--- src/rtl/fetch_queue.sv ---
// fetch_queue: instruction fetch front end with a credit-limited request port,
// an in-order response FIFO and redirect/flush handling with response dropping.
// Optional feature macro: FETCH_BYPASS_EN. When it is defined, a response that
// arrives to an empty queue is forwarded straight to the decoder in the same
// cycle. When it is undefined, every response is registered in the queue first.
module fetch_queue #(
  parameter int          DEPTH    = 4,
  parameter logic [31:0] RESET_PC = 32'h0000_0000
) (
  input  logic        i_clk,
  input  logic        i_rst,
  output logic        o_imem_req_valid,
  input  logic        i_imem_req_ready,
  output logic [31:0] o_imem_req_addr,
  input  logic        i_imem_rsp_valid,
  input  logic [31:0] i_imem_rsp_data,
  input  logic        i_redirect_valid,
  input  logic [31:0] i_redirect_pc,
  output logic        o_inst_valid,
  output logic [31:0] o_inst,
  output logic [31:0] o_inst_pc,
  input  logic        i_inst_ready
);

  localparam int CW  = $clog2(DEPTH + 1);
  localparam int AW  = $clog2(DEPTH);
  localparam int CW1 = CW + 1;
  localparam logic [CW:0] DEPTH_C = CW1'(DEPTH);

  // Control state (reset)
  logic [31:0]   r_pc;
  logic [31:0]   r_rsp_pc;
  logic [CW-1:0] r_out;
  logic [CW-1:0] r_occ;
  logic [CW-1:0] r_drop;
  logic [AW-1:0] r_wptr;
  logic [AW-1:0] r_rptr;

  // Queue storage (data only, never reset)
  logic [31:0]   r_mem_inst [DEPTH];
  logic [31:0]   r_mem_pc   [DEPTH];

  logic [CW:0]   w_credit;
  logic          w_req_fire;
  logic          w_rsp_live;
  logic          w_nonempty;
  logic          w_bypass;
  logic          w_push;
  logic          w_pop;
  logic [31:0]   w_redirect_tgt;
  logic [1:0]    w_unused_redirect_lsb;

  assign w_redirect_tgt        = {i_redirect_pc[31:2], 2'b00};
  assign w_unused_redirect_lsb = i_redirect_pc[1:0];

  // Credit rule: outstanding requests plus queued entries never exceed DEPTH,
  // so every response that comes back has a slot waiting for it.
  assign w_credit         = {1'b0, r_out} + {1'b0, r_occ};
  assign o_imem_req_valid = !i_rst && !i_redirect_valid && (w_credit < DEPTH_C);
  assign o_imem_req_addr  = {r_pc[31:2], 2'b00};
  assign w_req_fire       = o_imem_req_valid && i_imem_req_ready;

  // A response is live only when no stale responses remain to be discarded.
  assign w_rsp_live = i_imem_rsp_valid && (r_drop == '0);
  assign w_nonempty = (r_occ != '0);

`ifdef FETCH_BYPASS_EN
  assign w_bypass  = w_rsp_live && !w_nonempty;
  assign o_inst    = w_nonempty ? r_mem_inst[r_rptr] : i_imem_rsp_data;
  assign o_inst_pc = w_nonempty ? r_mem_pc[r_rptr]   : r_rsp_pc;
`else
  assign w_bypass  = 1'b0;
  assign o_inst    = r_mem_inst[r_rptr];
  assign o_inst_pc = r_mem_pc[r_rptr];
`endif

  assign o_inst_valid = !i_rst && !i_redirect_valid && (w_nonempty || w_bypass);
  assign w_pop        = o_inst_valid && i_inst_ready && w_nonempty;
  // A bypassed response that the decoder takes right away skips the queue.
  assign w_push       = w_rsp_live && !i_redirect_valid && !(w_bypass && i_inst_ready);

  // Control registers: fetch PC, response PC, credit counters, drop count, pointers
  always_ff @(posedge i_clk) begin
    if (i_rst) begin
      r_pc     <= RESET_PC;
      r_rsp_pc <= RESET_PC;
      r_out    <= '0;
      r_occ    <= '0;
      r_drop   <= '0;
      r_wptr   <= '0;
      r_rptr   <= '0;
    end else if (i_redirect_valid) begin
      // Flush: every request still in flight becomes stale; a response landing
      // this very cycle is already consumed (and thrown away) right here.
      r_pc     <= w_redirect_tgt;
      r_rsp_pc <= w_redirect_tgt;
      r_out    <= r_out - CW'(i_imem_rsp_valid);
      r_drop   <= r_out - CW'(i_imem_rsp_valid);
      r_occ    <= '0;
      r_wptr   <= '0;
      r_rptr   <= '0;
    end else begin
      if (w_req_fire) begin
        r_pc <= r_pc + 32'd4;
      end
      if (w_rsp_live) begin
        r_rsp_pc <= r_rsp_pc + 32'd4;
      end
      if (i_imem_rsp_valid && (r_drop != '0)) begin
        r_drop <= r_drop - 1'b1;
      end
      if (w_push) begin
        r_wptr <= r_wptr + 1'b1;
      end
      if (w_pop) begin
        r_rptr <= r_rptr + 1'b1;
      end
      r_out <= r_out + CW'(w_req_fire) - CW'(i_imem_rsp_valid);
      r_occ <= r_occ + CW'(w_push) - CW'(w_pop);
    end
  end

  // Queue write: instruction word with the address it was fetched from
  always_ff @(posedge i_clk) begin
    if (w_push) begin
      r_mem_inst[r_wptr] <= i_imem_rsp_data;
      r_mem_pc[r_wptr]   <= r_rsp_pc;
    end
  end

endmodule

--- config.mk ---
export PLATFORM = ihp-sg13g2
export DESIGN_NAME = fetch_queue
export DESIGN_NICKNAME = d
export VERILOG_FILES = /design/src/rtl/fetch_queue.sv
export SDC_FILE = /design/constraint.sdc
export NUM_CORES = 1
export LEC_CHECK = 0
export BUFFER_PORTS_ARGS = -buffer_cell sg13g2_buf_4
export CORE_AREA = 20 20 240 243
export DETAILED_ROUTE_END_ITERATION = 12
export DIE_AREA = 0 0 260 263
export PLACE_DENSITY_LB_ADDON = 0.05
export SYNTH_ARGS = -nofsm -noshare
export SYNTH_HDL_FRONTEND = slang
export SYNTH_SLANG_ARGS = --single-unit
--- constraint.sdc ---
create_clock -name i_clk -period 2.1 [get_ports i_clk]
set_clock_uncertainty 0.15 [all_clocks]
set_input_delay 0.42 -clock i_clk [delete_from_list [all_inputs] [get_ports i_clk]]
set_output_delay 0.42 -clock i_clk [all_outputs]
set_load 0.01 [all_outputs]
**Yosys cells after proc, flatten, opt, wreduce, memory -nomap -nowiden**

Memories as Yosys holds them, arrays and structs flattened. A register that Yosys moved wholly into a read port is not among the register bits.
Cells that the tools add are included.

- Memories: 2
- Logic and storage cells: 54
- Register bits after elaboration: 77
- Output and inout port bits: 98
- Input bits: 70
- RAM bits: 256

Memories:

| name | words | width | read ports | clocked after Yosys merged registers in | wr ports | RTL line | RTL |
|---|---|---|---|---|---|---|---|
| r_mem_inst | 4 | 32 | 1 | 1 | 1 | 40 | `logic [31:0] r_mem_inst [DEPTH];` |
| r_mem_pc | 4 | 32 | 1 | 1 | 1 | 41 | `logic [31:0] r_mem_pc [DEPTH];` |

- Magnitude comparators: 1
- Reduce and logical (&&, ||, !) cells: 18
- Add/subtract/negate cells: 11
- Mux-type cells: 13

Operator list:

| operator | count |
|---|---|
| 32-bit two-way mux | 4 |
| 32-bit by 3-bit adder with 32-bit output (second input constant) | 2 |
| 1-bit logical AND | 9 |
| 3-bit two-way mux | 3 |
| 3-bit by 1-bit subtractor with 3-bit output | 3 |
| 2-bit two-way mux | 4 |
| 3-bit by 1-bit adder with 3-bit output | 2 |
| 2-bit nonzero test | 3 |
| 3-bit nonzero test | 2 |
| 2-bit by 1-bit adder with 2-bit output (second input constant) | 2 |
| 3-bit by 3-bit adder with 4-bit output | 1 |
| 4-bit by 3-bit < comparator with 1-bit output (second input constant) | 1 |
| 3-bit logical NOT | 1 |
| 3-bit by 1-bit subtractor with 3-bit output (second input constant) | 1 |
| 1-bit logical NOT | 2 |
| 1-bit two-way mux | 2 |
| 2-bit OR reduction | 1 |

**Longest topological paths before layout**

Gate-level depths: netlist (run 1).

- Word-level depth: 7
- Depth in mapped cells: 10
- Gate-level depth less buffers: 5

**Worst setup path before layout (run 1)**

No wires, ideal clock.

- Path kind: input-to-reg
- Start: in i_imem_rsp_valid
- End: mem r_mem_pc[1][7]
- Buffers on the path: 4
- Stages on the path: 9
- Data required time: 1828 ps
- Arrival: 1373 ps
- Slack: 454 ps
- Setup time: 122 ps
- Cell sequence: buf_4 > nand2b_1 > buf_4 > nor3_2 > nand2_1 > nor2_1 > buf_4 > buf_8 > mux2_1

- Cells in the longest elaborated chain, start to end: 4

Ends and longest elaborated chain:

| item | RTL line | RTL |
|---|---|---|
| from (decl) | 15 | `input logic i_imem_rsp_valid,` |
| 1-bit logical AND | 64 | `assign w_rsp_live = i_imem_rsp_valid && (r_drop == '0);` |
| 1-bit logical AND | 80 | `assign w_push = w_rsp_live && !i_redirect_valid && !(w_bypass && i_inst_ready);` |
| 1-bit two-way mux | 125 | `if (w_push) begin` |
| 1-bit two-way mux (implied by the code) | 127 | `r_mem_pc[r_wptr] <= r_rsp_pc;` |
| to (decl) | 41 |  |

No other way between the ends.

==> results of run 1 <==
==> worst max-delay path, cell delays in order, from the launching register on <==
cell	delay, ns
dfrbpq_1	0.28
buf_8	0.15
buf_2	0.10
buf_1	0.16
mux4_1	0.29
buf_4	0.09
==> stage by stage <==
step	area [um^2]	hold WS, ns	utilization	power, uW	setup WS, ns
2_1_floorplan	30600	0.112	-	10400	0.454
3_3_place_gp	32900	0.123	0.682	11100	0.206
3_5_place_dp	32900	0.130	0.682	11200	0.173
4_1_cts	35300	0.122	0.732	16700	0.0786
5_1_grt	35300	0.109	0.732	17000	0.00804
6_report	35300	0.133	0.732	16600	0.142
==> kinds of logic after synthesis <==
kind of cell    share of synthesized area
simple gates                       0.0851
flops                               0.560
other cells                      0.000514
mux                                 0.238
buf+inv                            0.0486
xor+xnor                           0.0205
compound gates                     0.0469
==> flip-flops by register name, indices dropped and copies added, names as in the netlist, 3 cells and up, named ones only <==
signal      flops
r_mem_pc      120
r_rsp_pc       30
r_drop          3
r_mem_inst    128
r_pc           30
r_occ           3
r_out           3
==> layer usage <==
metal   vias to the layer above  routed length (um)  global-route usage
Metal5                        -                   0                   0
Metal4                        0                 873            0.000128
Metal3                      177               23100               0.157
Metal2                     4540               26600               0.238
Metal1                     5432                   -                   -
==> cells in the final DEF (no fill, tap or decap), drive strengths merged, types with 12 or more instances in the layout <==
master    n
o21ai    53
tiehi   323
xor2     29
and3     17
nor2     43
mux2    241
dfrbpq  323
inv      17
and2     24
nor3     12
a21oi    57
nand3    32
nor4     12
a22oi    19
mux4     62
buf     347
nand4    32
nand2    39
==> layout make-up <==
type,instances,area [um^2],area share
clock buffer,58,2430,0.0690
tie,327,2370,0.0672
multi-input combinational,732,11000,0.313
inverter,17,92.5,0.00262
timing repair buffer,289,3530,0.0999
sequential,323,15800,0.448
==> power by group <==
part	switching [uW]	total, uW	internal [uW]
Sequential	270	9430	9160
Clock	1830	5510	3680
Combinational	628	1640	1020
Total	2730	16600	13900
==> path summary, 6_finish.rpt <==
check                                               start                   endpoint  cells past startpoint
worst max-delay path                                 flop                 o_inst[18]                      5
worst min-delay path            r_mem_pc[2][29]$_DFFE_PP_  r_mem_pc[2][29]$_DFFE_PP_                      2
worst max register to register       r_pc[3]$_SDFFE_PP0P_      r_pc[31]$_SDFFE_PP0P_                      6
worst min register to register  r_mem_pc[2][29]$_DFFE_PP_  r_mem_pc[2][29]$_DFFE_PP_                      2
==> flow_metrics.tcl, run 1 <==
set metrics [dict create \
    fin_setup_tns_ns 0 \
    power_density_mw_per_mm2 470 \
    vias_per_cell 5.81 \
    n_fill_cell 1982 \
    grt_max_degree 9 \
    layout_min_cycle_time_ns 1.96 \
    wl_mm 50.5 \
    startpoint_type "flop" \
    ys_ff_latch 323 \
    cts_sinks 323 \
    worst_ep_required_time_ns 1.53 \
    arrival_ns 1.39 \
    root_buffer "buf_8" \
    fp.dieArea_mm2 0.0684 \
    synth_top_area_cell "dfrbpq_1" \
    maxSlewViolCount 0 \
    gp_congestion 0.560 \
    dpl.hpwl_mm 39.2 \
    num_antenna_cells 0 \
    vias 10100 \
    syn2layout_area_growth_pct 24.9 \
    portBuffers 161 \
    final_cells 1746 \
    drive_gt1_frac 0.152 \
    hold_violations 0 \
    setup_viol 0 \
    timing.max_slew.rel_slack 0.854 \
    syn_area_mm2 0.0283 \
    worstSetupPathType "flop to primary output" \
    grt_setup_unrepaired "false" \
    die_y_um 263 \
    cts_tree "built" \
    max_cap_viol_count 0 \
    grt_antenna_before_repair 0 \
    yosys_warnings 1 \
    start_util 0.586 \
    clock.fmax_ghz 0.511 \
    taps 0 \
    htree_levels 3 \
    ys.flop_type "dfrbpq_1" \
    crit_fanout 8 \
    gr-total-overflow 0 \
    yosysMostFrequentCell "dfrbpq_1" \
    cts_resized 0 \
    cts_hold_buf 0 \
    die_w_um 260 \
    grt_pass1_wl_mm 78.3 \
    period_share 0.932 \
    routedWlPerCell_um 28.9 \
    track_usage 0.0968 \
    leakagePower_uw 1.07 \
    tightest_slew_ns 0.367 \
    first_iter_violations 526 \
    ys_seq_area_frac 0.560 \
    drc_errors 0 \
    clock_path_buffers 3 \
    drt-pass1-iter-count 5 \
    status "complete, no violations" \
    ys_top_cells_by_area "dfrbpq_1 56%, mux2_1 15%, mux4_1 8.4%, a21oi_1 1.8%, buf_1 1.7%" \
    io_pins 168 \
    cp-end-kind "primary output" \
    irDropWorstVdd_uv 5550 \
    clk_latency_ns 0.32 \
    hp-class "flop to flop" \
    dp_cells 1688 \
    synth_cells 1200 \
    drv_fanout 0 \
    rows 58 \
    cts-buffers-inserted 50 \
    ant_nets 0 \
    ff2ff_setup_slack_ns 0.36 \
    fin_nets 1810 \
    synthTopCellsByCount "323 x dfrbpq_1, 241 x mux2_1, 67 x buf_1" \
    yosysTopAreaCellShare 0.560 \
    post_cts.repair.setup_buffers 0 \
    post_synth_num_cell_types 35 \
    clk_pin_slew_ns 0.02 \
    syn_area_per_cell_um2 23.5 \
    coreArea_mm2 0.0482 \
    grt_pass1_vias 11000 \
]
Power figures use the tool's default switching activity.
==> run 2, diff against run 1 <==
--- a/config.mk
+++ b/config.mk
@@ -7,7 +7,7 @@
 export LEC_CHECK = 0
 export BUFFER_PORTS_ARGS = -buffer_cell sg13g2_buf_4
-export CORE_AREA = 20 20 240 243
+export CORE_AREA = 20 20 323 326
 export DETAILED_ROUTE_END_ITERATION = 12
-export DIE_AREA = 0 0 260 263
+export DIE_AREA = 0 0 343 346
 export PLACE_DENSITY_LB_ADDON = 0.05
 export SYNTH_ARGS = -nofsm -noshare
==> constraint.sdc (replaced) <==
create_clock -name i_clk -period 2.1 [get_ports i_clk]
set_clock_uncertainty 0.15 [all_clocks]
set_input_delay 0.21 -clock i_clk [delete_from_list [all_inputs] [get_ports i_clk]]
set_output_delay 0.21 -clock i_clk [all_outputs]
set_load 0.01 [all_outputs]
==> run 2 against run 1 <==
Highest routed layer is now Metal5. Clock-buffer cell count is the same. Critical path type is now primary input to flop. Combinational power grew 5%. Worst setup slack lost 0.0050 ns.
==> flow_metrics.tcl, run 2 (synthesized netlist as in run 1, its figures left out) <==
set metrics [dict create \
    hold_violations 0 \
    clock.fmax_ghz 0.509 \
    ff2ff_setup_slack_ns 0.31 \
    dpl.hpwl_mm 43.7 \
    arrival_ns 1.98 \
    reg.largest.list "r_mem_inst: 128 flops, r_mem_pc: 120 flops" \
    cts_tree "built" \
    startpoint_type "primary input" \
    dp_slack_ns 0.192 \
    grt_max_degree 9 \
    grt_pass1_vias 11600 \
    portBuffers 161 \
    largest_reg_flops 128 \
    drt-pass1-iter-count 4 \
    layout_common_cells "323 x dfrbpq_1, 323 x tiehi, 241 x mux2_1, 165 x buf_4, 81 x buf_1" \
    gr-total-overflow 0 \
    num_antenna_cells 0 \
    coreArea_mm2 0.0914 \
    fin_ws_ns 0.137 \
    gp_congestion 0.523 \
    max_cap_viol_count 0 \
    irDropWorstVdd_uv 6280 \
    tightest_slew_ns 0.397 \
    taps 0 \
    postLayoutCoreUtil 0.396 \
    r2r-start "r_pc[3]$_SDFFE_PP0P_" \
    drive_gt1_frac 0.148 \
    worst_r2r_endpoint "r_pc[27]$_SDFFE_PP0P_" \
    cp-end-kind "flop" \
    die_w_um 343 \
    htree_levels 3 \
    die_y_um 346 \
    first_iter_violations 285 \
    reg2reg_depth 6 \
    crit_fanout 8 \
    endpoint "r_mem_inst[1][24]$_DFFE_PP_" \
    grt_pass1_wl_mm 85.8 \
    period_share 0.935 \
    fin_nets 1861 \
    layout_min_cycle_time_ns 1.96 \
    clk_pin_slew_ns 0.03 \
    track_usage 0.0630 \
    rows 80 \
    min_from "i_redirect_pc[10]" \
    maxSlewViolCount 0 \
    start_util 0.309 \
    worst_ep_required_time_ns 2.11 \
    leakagePower_uw 3.69 \
    post_cts.repair.setup_buffers 0 \
    cts_sinks 323 \
    routedWlPerCell_um 32.0 \
    setup_viol 0 \
    grt_antenna_before_repair 0 \
    wl_mm 57.6 \
    top_register "r_mem_inst" \
    power_density_mw_per_mm2 473 \
    cts-buffers-inserted 50 \
    drv_fanout 0 \
    io_pins 168 \
    status "complete, no violations" \
    fin_setup_tns_ns 0 \
    syn2layout_area_growth_pct 28.3 \
    root_buffer "buf_16" \
    grt_setup_unrepaired "false" \
    drc_errors 0 \
    worstSetupPathType "primary input to flop" \
    clock_path_buffers 3 \
    vias 10200 \
    hp-class "primary input to flop" \
    clk_latency_ns 0.28 \
    timing.max_slew.rel_slack 0.842 \
    vias_per_cell 5.69 \
    startpoint "i_imem_rsp_valid" \
    ant_nets 0 \
    fp.dieArea_mm2 0.119 \
]
[run 2: cell count changes in the layout (fill, tap and decap cells not counted)]
cell           before  now
dlygate4sd3_1       0   55
buf_8              19    3
buf_2              26   36
buf_16             49   58
buf_1              85   81
buf_4             168  165
[run 2: what timing repair did]
item,4_1_cts,5_1_grt
hold buffers,55,0
hold endpoints to repair,154,0
gates resized for setup,0,0
[run 2: worst max-delay path, stage by stage]
cell	delay, ns
dlygate4sd3_1	0.36
buf_4	0.12
nand2b_1	0.20
nor3_2	0.23
nand2_1	0.12
nor2_1	0.11
buf_8	0.12
buf_2	0.13
buf_2	0.19
mux2_1	0.19
[run 2: worst min-delay path by stage]
| stage | end | slack (ns) | cells past startpoint |
|---|---|---|---|
| 2_1_floorplan | r_mem_pc[2][26]$_DFFE_PP_ | 0.11 | 2 |
| 3_3_place_gp | r_mem_pc[2][27]$_DFFE_PP_ | 0.13 | 2 |
| 3_5_place_dp | r_mem_pc[3][27]$_DFFE_PP_ | 0.13 | 2 |
| 4_1_cts | r_pc[6]$_SDFFE_PP0P_ | 0.003 | 3 |
| 5_1_grt | r_pc[6]$_SDFFE_PP0P_ | 0.03 | 3 |
| 6_report | r_pc[10]$_SDFFE_PP0P_ | 0.04 | 3 |
[run 2: area by class of cell]
type                            instances  area, um^2
Fill cell                            5485       55200
Sequential cell                       323       15800
Multi-Input combinational cell        732       11000
Timing Repair Buffer                  340        4280
Clock buffer                           58        2630
Tie cell                              327        2370
Inverter                               17        92.5
[run 2: report_power, final]
group / internal [uW] / switching [uW]
registers: 9170 / 260
clock network: 4010 / 1980
logic: 1060 / 656
[run 2: metrics by stage]
stage          power [uW]  hold slack (ns)  area (um^2)  instances
2_1_floorplan       10400            0.112        30600       1525
3_3_place_gp        11200            0.125        32700       1684
3_5_place_dp        11200            0.129        32700       1684
4_1_cts             17300          0.00348        36200       1797
5_1_grt             17700           0.0272        36200       1797
6_report            17100           0.0429        36200       1797
[run 2: per-layer routing]
layer / up-vias / routed length [um] / GRT usage
Metal2: 4677 / 28500 / 0.140
Metal3: 24 / 29000 / 0.114
Metal4: 2 / 128 / 0
Metal1: 5530 / - / -
Metal5: - / 3 / 0
==> run 3, diff against run 2 <==
MAX_ROUTING_LAYER = Metal4   (was default)
==> run 3 against run 2 <==
Sequential cell count unchanged. Fmax barely moved. Worst hold slack is essentially flat. Core utilization unchanged. Clock-buffer cell count is the same. Combinational power about the same. Sequential power about the same. Clock power is essentially flat. Die area is the same. Critical path type unchanged. Largest power group unchanged.
==> flow_metrics.tcl, run 3 (synthesized netlist as in run 1, its figures left out) <==
set metrics [dict create \
    power_density_mw_per_mm2 473 \
    hp-class "primary input to flop" \
    die_y_um 346 \
    period_share 0.936 \
    vias 10200 \
    hold_violations 0 \
    vias_per_cell 5.68 \
    crit_fanout 8 \
    fp.dieArea_mm2 0.119 \
    wl_mm 57.6 \
    fin_setup_tns_ns 0 \
    worst_r2r_endpoint "r_pc[27]$_SDFFE_PP0P_" \
    clockPowerShare 0.350 \
    leakagePower_uw 3.69 \
    startpoint_type "primary input" \
    gp_congestion 0.650 \
    r2r-start "r_pc[3]$_SDFFE_PP0P_" \
    cts_resized 0 \
    clk_latency_ns 0.28 \
    clock_path_buffers 3 \
    ant_nets 0 \
    track_usage 0.0869 \
    worst_ep_required_time_ns 2.11 \
    drv_fanout 0 \
    clk_pin_slew_ns 0.03 \
    routed-wl-metal4_um 263 \
    layout_common_cells "323 x dfrbpq_1, 323 x tiehi, 241 x mux2_1, 165 x buf_4, 81 x buf_1" \
    num_antenna_cells 0 \
    fin_area_mm2 0.0362 \
    clock.fmax_ghz 0.509 \
    use_metal4 0 \
    grt_setup_unrepaired "false" \
    routedWlPerCell_um 32.0 \
    cts_sinks 323 \
    max_cap_viol_count 0 \
    taps 0 \
    endpoint "r_mem_inst[1][24]$_DFFE_PP_" \
    fin_ws_ns 0.135 \
    start_util 0.309 \
    switching_share 0.170 \
    fin_nets 1861 \
    rows 80 \
    first_iter_violations 288 \
    root_buffer "buf_16" \
    largest_reg_flops 128 \
    combPwrFrac 0.100 \
    setup_viol 0 \
    grt_use_metal3 0.114 \
    wl_metal3_mm 28.9 \
    cts_tree "built" \
    worstSetupPathType "primary input to flop" \
    metal2_usage 0.140 \
    grt_pass1_wl_mm 85.9 \
    design_power_total_uw 17200 \
    drc_errors 0 \
    top_usage_layer "Metal2" \
    grt_antenna_before_repair 0 \
    post_cts.repair.setup_buffers 0 \
    arrival_ns 1.98 \
    power_switching_uw 2910 \
    layout_min_cycle_time_ns 1.96 \
    top_register "r_mem_inst" \
    io_pins 168 \
    drt-pass1-iter-count 4 \
    dpl.hpwl_mm 43.7 \
    cts_hold_buf 55 \
    portBuffers 161 \
    drive_gt1_frac 0.148 \
    grt_max_degree 9 \
    dpl_cell_area_mm2 0.0327 \
    reg2reg_depth 6 \
    wl_metal2_mm 28.4 \
    reg.largest.list "r_mem_inst: 128 flops, r_mem_pc: 120 flops" \
    htree_levels 3 \
    maxSlewViolCount 0 \
    power.internal_uw 14200 \
    grt_pass1_vias 11700 \
    cts-buffers-inserted 50 \
    coreArea_mm2 0.0914 \
    dp_slack_ns 0.192 \
    ff2ff_setup_slack_ns 0.30 \
    startpoint "i_imem_rsp_valid" \
    die_w_um 343 \
    gr-total-overflow 0 \
    syn2layout_area_growth_pct 28.3 \
    status "complete, no violations" \
    seqPwrFrac 0.549 \
    irDropWorstVdd_uv 6290 \
    cp-end-kind "flop" \
    timing.max_slew.rel_slack 0.836 \
    tightest_slew_ns 0.412 \
]
## run 3: cell counts in the layout (fill, tap and decap cells not counted)
No cell type changed its count.
## run 3: stage by stage
stage / utilization / hold WS (ns) / cells
2_1_floorplan: - / 0.112 / 1525
4_1_cts: 0.396 / 0.00348 / 1797
6_report: 0.396 / 0.0427 / 1797
5_1_grt: 0.396 / 0.0272 / 1797
3_5_place_dp: 0.358 / 0.129 / 1684
3_3_place_gp: 0.358 / 0.125 / 1684
## run 3: worst min-delay path by stage
stage,end,start,cells after the start
final,r_pc[10]$_SDFFE_PP0P_,i_redirect_pc[10],3
after global routing,r_pc[6]$_SDFFE_PP0P_,i_redirect_pc[6],3
after CTS,r_pc[6]$_SDFFE_PP0P_,i_redirect_pc[6],3
after detailed placement,r_mem_pc[3][27]$_DFFE_PP_,r_mem_pc[3][27]$_DFFE_PP_,2
after global placement,r_mem_pc[2][27]$_DFFE_PP_,r_mem_pc[2][27]$_DFFE_PP_,2
after floorplan,r_mem_pc[2][26]$_DFFE_PP_,r_mem_pc[2][26]$_DFFE_PP_,2
## run 3: final cells by class
cell class / count / area (um^2)
clock buffers: 58 / 2630
fillers: 5485 / 55200
inverters: 17 / 92.5
multi-input cells: 732 / 11000
flip-flops and latches: 323 / 15800
tie cells: 327 / 2370
repair buffers: 340 / 4280
## run 3: power groups by stage
| stage | combinational (uW) | sequential, uW | clock [uW] |
|---|---|---|---|
| after floorplan | 990 | 9380 | 0 |
| after global placement | 1690 | 9500 | 0 |
| after detailed placement | 1690 | 9500 | 0 |
| after CTS | 1770 | 9430 | 6130 |
| after global routing | 1900 | 9480 | 6360 |
| final | 1720 | 9420 | 6010 |
## run 3: worst max-delay path: stages
cell,delay [ns]
dlygate4sd3_1,0.36
buf_4,0.12
nand2b_1,0.20
nor3_2,0.23
nand2_1,0.12
nor2_1,0.11
buf_8,0.12
buf_2,0.13
buf_2,0.19
mux2_1,0.19
## run 3: metal layers
| metal | share of wire | vias up |
|---|---|---|
| Metal1 | - | 5527 |
| Metal2 | 0.49 | 4643 |
| Metal3 | 0.50 | 29 |
| Metal4 | 0.0046 | 0 |
| Metal5 | 0 | - |
